<file path="src/rtl/intmult_arbiter.sv">
// intmult_arbiter: round-robin arbiter feeding a shared pipelined multiplier and routing tagged results back.
// Define INTMULT_ARB_FIXED_PRIO_EN for fixed priority (requester 0 always wins contention).
module intmult_arbiter #(
  parameter int DATA_W = 32,
  parameter int LAT = 3,
  parameter int TAG_W = 4
) (
  input  logic                clk,
  input  logic                reset,
  input  logic                req0_valid,
  input  logic                req1_valid,
  output logic                req0_ready,
  output logic                req1_ready,
  input  logic [DATA_W-1:0]   req0_a,
  input  logic [DATA_W-1:0]   req0_b,
  input  logic [DATA_W-1:0]   req1_a,
  input  logic [DATA_W-1:0]   req1_b,
  input  logic [TAG_W-1:0]    req0_tag,
  input  logic [TAG_W-1:0]    req1_tag,
  input  logic                hold,
  output logic [DATA_W-1:0]   mul_a,
  output logic [DATA_W-1:0]   mul_b,
  input  logic [2*DATA_W-1:0] mul_c,
  output logic                rsp0_valid,
  output logic                rsp1_valid,
  output logic [2*DATA_W-1:0] rsp_data,
  output logic [TAG_W-1:0]    rsp_tag,
  output logic                busy
);
  typedef struct packed {
    logic             v;
    logic             id;
    logic [TAG_W-1:0] tag;
  } stage_t;
  stage_t [LAT:0] pipe;
  logic open, g0, g1;
  assign open = !reset && !hold;
`ifdef INTMULT_ARB_FIXED_PRIO_EN
  assign g0 = open && req0_valid;
  assign g1 = open && req1_valid && !req0_valid;
`else
  logic last;
  assign g0 = open && req0_valid && (!req1_valid || last);
  assign g1 = open && req1_valid && (!req0_valid || !last);
  // last=1 means requester 1 was granted most recently, so reset favours requester 0
  always_ff @(posedge clk)
    if (reset) last <= 1'b1;
    else if (g0 || g1) last <= g1;
`endif
  assign req0_ready = g0;
  assign req1_ready = g1;
  always_ff @(posedge clk) begin
    if (reset) begin
      mul_a <= '0;
      mul_b <= '0;
      pipe  <= '0;
    end else begin
      mul_a <= g0 ? req0_a : g1 ? req1_a : '0;
      mul_b <= g0 ? req0_b : g1 ? req1_b : '0;
      pipe  <= {pipe[LAT-1:0], stage_t'{g0 || g1, g1, g0 ? req0_tag : g1 ? req1_tag : '0}};
    end
  end
  assign rsp0_valid = pipe[LAT].v && !pipe[LAT].id;
  assign rsp1_valid = pipe[LAT].v && pipe[LAT].id;
  assign rsp_data   = pipe[LAT].v ? mul_c : '0;
  assign rsp_tag    = pipe[LAT].v ? pipe[LAT].tag : '0;
  always_comb begin
    busy = 1'b0;
    for (int i = 0; i <= LAT; i++) busy = busy | pipe[i].v;
  end
endmodule

</file>
<file path="config.mk">
export PLATFORM = asap7
export DESIGN_NAME = intmult_arbiter
export DESIGN_NICKNAME = d
export VERILOG_FILES = /design/src/rtl/intmult_arbiter.sv
export SDC_FILE = /design/constraint.sdc
export NUM_CORES = 1
export LEC_CHECK = 0
export BUFFER_PORTS_ARGS = -buffer_cell BUFx2_ASAP7_75t_R
export CAP_MARGIN = 10
export CORE_UTILIZATION = 40
export CORNER = TC
export DETAILED_ROUTE_END_ITERATION = 6
export PLACE_DENSITY = 0.86
export SLEW_MARGIN = 10
export SYNTH_ARGS = -nofsm -noshare
export SYNTH_HDL_FRONTEND = slang
export SYNTH_SLANG_ARGS = --single-unit
export TNS_END_PERCENT = 20
</file>
<file path="constraint.sdc">
# times in ps, capacitances in fF
create_clock -name clk -period 250 [get_ports clk]
set_input_delay 12.5 -clock clk [delete_from_list [all_inputs] [get_ports clk]]
set_output_delay 12.5 -clock clk [all_outputs]
set_load 5 [all_outputs]
</file>
==> impl_metrics.yaml, run 1 <==
critical_path:
  r2r_cells: 6
  worstPathMaxFanout: 65
  worstPathRequired_ps: 238
  rrSetupSlack_ps: -4
  start_kind: "flip-flop"
  setup.worst_path.end_class: "primary output"
  critPathKind: "flip-flop to primary output"
  critPathArrivalTime_ps: 242
final_layout:
  nets: 1215
  antennaDiodeCount: 0
  nFillCells: 341
  area_delta_synth_final_pct: 103.8
  drive_above_1_share_pct: 81.66
  final_core_util_pct: 82.86
routing:
  remaining_drc_errors: 0
  drtPass1Iterations: 3
  avgRoutedWirePerCell_um: 2.486
  ant_nets: 0
  wirelength_um: 2725
  num_vias: 6891
  vias_per_cell: 6.287
  drtIter0Drc: 155
timing:
  relSlewSlack_pct: 76.63
  rsz0062_at_grt: "yes"
  fmax_mhz: 3927
  hold_viol: 1
  fin_skew_ps: 5.218
  report.final.slew_viol_count: 0
  period_minus_slack_ps: 254.7
  worst_slack_ps: -4.677
  timing.final.crit_share_pct: 101.9
  whs_ps: -0.5409
  setup_violations: 49
  max_slew.worst_pin.slew_ps: 74.79
floorplanning:
  fp.dieH_um: 13.19
  fp.dieArea_um2: 173.9
  core_area_um2: 123.1
  row_count: 41
  die_w_um: 13.19
  initial_utilization_pct: 40.66
  design.portCount: 342
synthesis:
  netlist_area_um2: 50.07
  synth_top_area_share_pct: 51.83
  netlist_instances: 348
  async_flop_share_pct: 0
  ys_warn_count: 1
  yosys.cell_count.top_type: "DFFHQNx1"
  syn_area_per_cell_um2: 0.1439
  synth.distinct_cells: 16
  yosys-top-cells-count: "DFFHQNx1, AO22x2, INVx1"
  ys_seq_area_share_pct: 51.83
  ys.flop_type: "DFFHQNx1"
  synth_seq_cells: 89
  synth_area_leaders: "DFFHQNx1, AO22x2, AND2x2, INVx1, NOR2x1"
  yosys.area.top_type: "DFFHQNx1"
  syn_nets: 553
grt:
  grt_use_m4_pct: 10.46
  use_m3_pct: 27.56
  grt_pass1_vias: 5566
  grt_pass1_wl_um: 2961
  top_usage_layer: "M3"
  m2_usage_pct: 23.61
  grt_max_degree: 66
  overflow: 0
  track_usage_pct: 13.60
placed_design:
  gp_congestion: 0.5730
  portBuffers: 341
  pre_cts_ws_ps: 27.03
  hpwl_um: 1247
clock_tree:
  clock_path_buffers: 2
  cts_root_buf: "BUFx4"
  clock_sinks: 89
  path_clk_slew_ps: 30
  h-tree-depth: 3
  cts_buffers: 9
  cts_tree: "built"
  clk_latency_ps: 67
run:
  cap_violations: 0
pwr:
  cellPowerDensity_nw_per_um2: 9358
  vdd_drop_max_mv: 5.386
  power_w: 0.0009548
  p_leak_nw: 106.0
run_status:
  status: "finished with violations"
  violations: "negative hold slack, negative setup slack"
worst_hold_path:
  hp-class: "input port to flip-flop"
  hold_path_depth: 4
final timing paths:
path / startpoint / endpoint
min: req1_b[9] / mul_b[9]
min reg2reg: pipe[16] / pipe[22]
max reg2reg: last / mul_a[7]
max: pipe[23] / rsp_data[50]
logic make-up after synthesis:
kind of cell	Yosys count	share of synthesized area (%)
flops	89	51.83
compound gates	71	20.50
buf+inv	93	11.04
simple gates	95	16.63
placed cells by master (no fill, tap or decap):
master / count
BUFx4: 11
NOR2x1: 24
AO22x2: 68
OR3x1: 1
BUFx6f: 4
INVx5: 1
AND3x1: 1
BUFx10: 2
BUFx12f: 2
AND4x1: 1
AND2x2: 63
DFFHQNx1: 89
NAND2x1: 1
AND2x4: 2
BUFx3: 10
AND3x4: 1
INVx1: 68
BUFx4f: 2
OR2x2: 1
OA211x2: 2
BUFx2: 659
AOI21x1: 1
stage by stage:
stage / std cells / instance area [um2] / hold slack, ps / TNS [ps]
after floorplan: 348 / 50.07 / 19.12 / 0
after global placement: 755 / 75.79 / 35.64 / 0
after detailed placement: 755 / 75.79 / 35.93 / 0
after CTS: 930 / 89.64 / -34.33 / 0
after global routing: 1096 / 102.0 / -1.665 / -387.7
final: 1096 / 102.0 / -0.5409 / -114.8
metal layers:
| layer | up-vias | wire [um] |
|---|---|---|
| M1 | 2423 | - |
| M2 | 3290 | 756 |
| M3 | 961 | 1185 |
| M4 | 209 | 561 |
| M5 | 6 | 220 |
| M6 | 2 | 0 |
| M7 | - | 0 |
critical path, cell delays in order, from the launching register on:
cell and delay, ps:
DFFHQNx1 58, INVx1 13, BUFx10 33, AND2x2 34, BUFx2 27
final cells by class:
type,instances,area [um2],share of cell area [%]
clock inverters,1,0.1021,0.1000
clock buffers,14,1.502,1.472
flip-flops and latches,89,25.95,25.44
repair buffers,676,50.29,49.29
inverters,68,2.974,2.915
well taps,82,2.391,2.344
multi-input cells,166,18.82,18.45
sequential cells by signal (all words and copies together) (netlist names):
signal  flops
last        1
mul_a      32
mul_b      32
pipe       24
where the power goes:
part           leakage, nW  internal [W]  total, W  switching, W
clock                 1.92      0.000107  0.000256      0.000149
sequential            19.8      0.000440  0.000448    0.00000838
combinational         84.3      0.000143  0.000251      0.000108
total                  106      0.000689  0.000955      0.000266
repair_timing:
item / 4_1_cts / 5_1_grt
setup buffers: 2 / 2
hold buffers: 156 / 164
pin swaps: 3 / 2
gates cloned: 2 / 0
resized for setup: 12 / 8
hold endpoints to repair: 88 / 87
endpoints found under the setup margin: 36 / 62
Note: power is estimated with default switching activity, not from simulation.
==> inputs of run 2 (changes only) <==
- REMOVE_ABC_BUFFERS: unset -> 1
==> run 2 against run 1 <==
  * The flow finishes with violations (negative setup slack)
  * Combinational power hardly changed
  * Count of clock-buffer cells in the layout is 1 lower
  * Clock skew is 1.0 ps lower
  * Sequential power hardly changed
  * Hold slack better by 0.83 ps
  * Routed wire length is 0.33% higher
  * Register-to-register slack better by 5 ps
  * Fmax is 0.18% lower
  * First-iteration DRC count is 24% lower
  * Sequential cell count stayed put
  * Final area is 0.16% higher
  * Non-clock buffer count is 2 lower
  * Largest cell class unchanged
==> impl_metrics.yaml, run 2 (synthesized netlist as in run 1, its figures left out) <==
run_status:
  status: "finished with violations"
  violations: "negative setup slack"
pwr:
  power.internal_w: 0.0006862
  comb_power_share_pct: 26.2
  switchingPower_w: 0.0002715
  switching_share_pct: 28.35
  pwr-share-seq_pct: 46.8
  cellPowerDensity_nw_per_um2: 9373
  clkPwrFrac_pct: 27.1
  p_leak_nw: 106.8
  vdd_drop_max_mv: 6.871
clock_tree:
  path_clk_slew_ps: 30
  clock_sinks: 89
  cts_tree: "built"
  cts_root_buf: "BUFx4"
  clock_path_buffers: 2
  cts_buffers: 9
  clk_latency_ps: 66
  h-tree-depth: 3
worst_hold_path:
  hp-start: "req1_a[13]"
  hold_path_depth: 4
  hp-class: "input port to flip-flop"
run:
  cap_violations: 0
final_layout:
  nets: 1213
  final_area_um2: 102.2
  antennaDiodeCount: 0
  layout_common_cells: "BUFx2, DFFHQNx1, AO22x2, INVx1, AND2x2"
  area_delta_synth_final_pct: 104.1
  final_common_cell: "BUFx2"
  largestRegisters: "mul_a: 32 flops, mul_b: 32 flops, pipe: 24 flops"
  nFillCells: 357
  drive_above_1_share_pct: 81.74
routing:
  num_vias: 6746
  drtIter0Drc: 118
  ant_nets: 0
  remaining_drc_errors: 0
  drtPass1Iterations: 4
  wirelength_um: 2734
  vias_per_cell: 6.161
  avgRoutedWirePerCell_um: 2.497
floorplanning:
  core_area_um2: 123.1
  fp.dieArea_um2: 173.9
  row_count: 41
  die_w_um: 13.19
  fp.dieH_um: 13.19
  initial_utilization_pct: 40.66
  design.portCount: 342
grt:
  grt_use_m4_pct: 11.62
  grt_pass1_wl_um: 3024
  top_usage_layer: "M3"
  m2_usage_pct: 23.15
  grt_max_degree: 66
  use_m3_pct: 28.12
  overflow: 0
  grt_pass1_vias: 5648
  track_usage_pct: 13.96
critical_path:
  setup.worst_path.end_class: "primary output"
  critPathArrivalTime_ps: 243
  worstPathRequired_ps: 238
  critPathKind: "flip-flop to primary output"
  r2r_cells: 7
  cp-startpoint: "last"
  rrSetupSlack_ps: 1
  start_kind: "flip-flop"
  worstPathMaxFanout: 13
  r2r-start: "last"
timing:
  worst_slack_ps: -5.136
  relSlewSlack_pct: 76.80
  rsz0062_at_grt: "yes"
  fmax_mhz: 3919
  timing.final.crit_share_pct: 102.1
  max_slew.worst_pin.slew_ps: 74.24
  fin_skew_ps: 4.185
  hold_viol: 0
  setup_violations: 1
  period_minus_slack_ps: 255.1
  report.final.slew_viol_count: 0
placed_design:
  place_area_um2: 75.76
  portBuffers: 341
  gp_congestion: 0.5978
  hpwl_um: 1274
  pre_cts_ws_ps: 37.39
==> run 2: changes by cell type in the layout (fill, tap and decap cells not counted), moves of 2 or more <==
| cell | delta |
|---|---|
| BUFx6f | -2 |
| BUFx12f | +3 |
| BUFx3 | -4 |
| AND2x4 | -2 |
| AND2x2 | +2 |
==> run 2: metal layers <==
metal	routed length, um	vias up
M3	1244	922
M5	182	0
M6	0	0
M2	765	3223
M7	0	-
M1	-	2420
M4	541	181
==> run 2: final timing paths <==
kind,end
max,req0_ready
max reg2reg,mul_b[27]
min reg2reg,pipe[10]
min,mul_a[13]
==> run 2: power by group through the flow <==
stage                      logic, W  clock network (W)  registers (W)
after detailed placement   0.000149                  0       0.000464
after global placement     0.000147                  0       0.000463
after CTS                  0.000189           0.000245       0.000445
after global routing       0.000256           0.000266       0.000448
final                      0.000251           0.000259       0.000448
after floorplan           0.0000666                  0       0.000463
==> run 2: final cells by class <==
| type | instances | area [um2] | area share (%) |
|---|---|---|---|
| Clock inverter | 3 | 0.2770 | 0.2711 |
| Inverter | 68 | 2.989 | 2.925 |
| Clock buffer | 13 | 1.385 | 1.355 |
| Timing Repair Buffer | 674 | 50.59 | 49.51 |
| Sequential cell | 89 | 25.95 | 25.40 |
| Multi-Input combinational cell | 166 | 18.60 | 18.21 |
| Tap cell | 82 | 2.391 | 2.340 |
==> run 2: worst max-delay path: stages, from the launching register on <==
cell and delay (ps):
DFFHQNx1 61, NAND2x1 22, AND3x2 42, BUFx12f 25, BUFx12f 21
==> run 2: timing repair <==
item / CTS / global route
hold endpoints to repair: 88 / 88
setup endpoints to repair: 54 / 66
hold buffers: 156 / 161
setup buffers: 3 / 1
gates resized for setup: 8 / 15
gates cloned: 0 / 4
pin swaps: 1 / 1
==> run 2: per-stage QoR <==
stage | TNS [ps] | util [%] | hold WS [ps] | instances | total power [W]
3_5_place_dp | 0 | 61.52 | 35.88 | 754 | 0.0006123
2_1_floorplan | -9268 | - | 8.000 | 323 | 0.0005294
6_report | -5.136 | 82.99 | 0.2894 | 1095 | 0.0009578
5_1_grt | -206.8 | 82.99 | -2.093 | 1095 | 0.0009701
4_1_cts | -3.840 | 72.57 | -35.42 | 929 | 0.0008797
3_3_place_gp | 0 | 61.52 | 35.71 | 754 | 0.0006101
==> inputs of run 3 (changes only) <==
--- a/constraint.sdc
+++ b/constraint.sdc
@@ -4,2 +4,2 @@
 set_output_delay 12.5 -clock clk [all_outputs]
-set_load 5 [all_outputs]
+set_load 1 [all_outputs]
==> run 3 against run 2 <==
  * The flow still finishes with violations (negative setup slack)
  * Final area rose by 1.6%
  * Sequential power barely moved
  * Clock power up 21%
  * Worst setup slack worse by 0.80 ps
  * Total power increased by 3.2%
  * Critical endpoint is now mul_a[1]
  * Largest cell class unchanged
  * Largest power group unchanged
==> impl_metrics.yaml, run 3 (synthesized netlist as in run 1, its figures left out) <==
final_layout:
  area_delta_synth_final_pct: 107.3
  nFillCells: 316
  layout_common_cells: "BUFx2, DFFHQNx1, INVx1, AO22x2, AND2x2"
  final_common_cell: "BUFx2"
  largestRegisters: "mul_a: 32 flops, mul_b: 32 flops, pipe: 24 flops"
  final_core_util_pct: 84.28
  drive_above_1_share_pct: 82.01
  final_cells: 1116
  antennaDiodeCount: 0
  nets: 1234
worst_hold_path:
  hp-class: "input port to flip-flop"
  hold_end: "mul_b[16]"
  hp-start: "req1_b[16]"
  hold_path_depth: 4
placed_design:
  placedCellCount: 753
  portBuffers: 341
  hpwl_um: 1263
  gp_congestion: 0.5800
timing:
  hold_viol: 0
  report.final.slew_viol_count: 0
  fin_skew_ps: 4.915
  tns_ps: -37.42
  relSlewSlack_pct: 75.40
  setup_violations: 16
  max_slew.worst_pin.slew_ps: 78.71
  rsz0062_at_grt: "yes"
  timing.final.crit_share_pct: 102.4
  period_minus_slack_ps: 255.9
  whs_ps: 1.895
  fmax_mhz: 3907
  worst_slack_ps: -5.933
critical_path:
  setup.worst_path.end_class: "flip-flop"
  worstPathRequired_ps: 306
  r2r-start: "last"
  rrSetupSlack_ps: -6
  r2r_cells: 5
  slowest_delay_ps: 71
  start_kind: "flip-flop"
  worstPathMaxFanout: 24
  critPathKind: "flip-flop to flip-flop"
  critical-path-slowest-cell: "DFFHQNx1"
  cp-startpoint: "last"
  r2r_end: "mul_a[1]"
  crit_chain: "OA211x2 -> BUFx3 -> BUFx4 -> AO22x2 -> BUFx2"
  critPathArrivalTime_ps: 312
floorplanning:
  fp.dieArea_um2: 173.9
  row_count: 41
  core_area_um2: 123.1
  fp.dieH_um: 13.19
  design.portCount: 342
  die_w_um: 13.19
  initial_utilization_pct: 40.66
pwr:
  p_leak_nw: 107.1
  power_w: 0.0009883
  vdd_drop_max_mv: 5.325
  cellPowerDensity_nw_per_um2: 9523
routing:
  vias_per_cell: 6.201
  drtPass1Iterations: 4
  drtIter0Drc: 163
  ant_nets: 0
  remaining_drc_errors: 0
  m3_length_um: 1169
  wirelength_um: 2725
  route.m4.wl_um: 578
  num_vias: 6920
  avgRoutedWirePerCell_um: 2.442
  wl_m2_um: 795
grt:
  grt_pass1_wl_um: 2987
  overflow: 0
  grt_pass1_vias: 5531
  track_usage_pct: 13.71
  grt_max_degree: 66
clock_tree:
  clk_latency_ps: 67
  clock_sinks: 89
  cts_buffers: 9
  clock_path_buffers: 2
  cts_tree: "built"
  h-tree-depth: 3
  cts_root_buf: "BUFx4"
  path_clk_slew_ps: 31
run_status:
  status: "finished with violations"
  violations: "negative setup slack"
run:
  cap_violations: 0
==> run 3: routing by layer <==
layer / up-vias / part of all wire (%) / GRT usage (%)
M5: 4 / 6.6 / 5.483
M7: - / 0 / 0
M1: 2462 / - / -
M3: 972 / 43 / 26.72
M2: 3308 / 29 / 23.88
M4: 174 / 21 / 11.84
M6: 0 / 0.037 / 0
==> run 3: worst max-delay path by stage <==
stage                 endpoint  cells after the start  slack [ps]
finish                mul_a[1]                      5          -6
global route         mul_b[13]                      5          -8
CTS                 req0_ready                      4         0.2
detailed placement   mul_b[30]                      4          37
global placement     mul_a[29]                      4          39
floorplan              pipe[5]                      3         -89
==> run 3: through the flow <==
step | area (um2) | setup slack, ps
5_1_grt | 103.8 | -7.917
6_report | 103.8 | -5.933
4_1_cts | 89.77 | 0.1515
3_5_place_dp | 75.55 | 37.11
2_1_floorplan | 47.52 | -88.84
3_3_place_gp | 75.55 | 39.36
==> run 3: what timing repair did <==
| action | 4_1_cts | 5_1_grt |
|---|---|---|
| resized for setup | 7 | 4 |
| cloned | 2 | 1 |
| hold buffers | 156 | 183 |
| setup endpoints to repair | 2 | 67 |
| setup buffers | 1 | 4 |
| pin swaps | 2 | 2 |
| endpoints found under the hold margin | 88 | 87 |
==> run 3: area by class of cell <==
class                      instances  area, um2  share of cell area [%]
inverter                          68      2.974                   2.866
clock buffer                      13      1.881                   1.812
sequential                        89      25.95                   25.01
clock inverter                     3     0.4957                  0.4777
timing repair buffer             695      51.32                   49.45
multi-input combinational        166      18.76                   18.08
tap                               82      2.391                   2.304
==> run 3: power breakdown <==
part           switching [W]  internal, W
Clock               0.000162     0.000153
Combinational      0.0000814     0.000145
Sequential        0.00000849     0.000439
==> run 3: critical path, delay by kind of cell (launching register included) <==
kind	cells	cell delay, ps
buf+inv	3	84
compound gates	2	83
flops	1	71
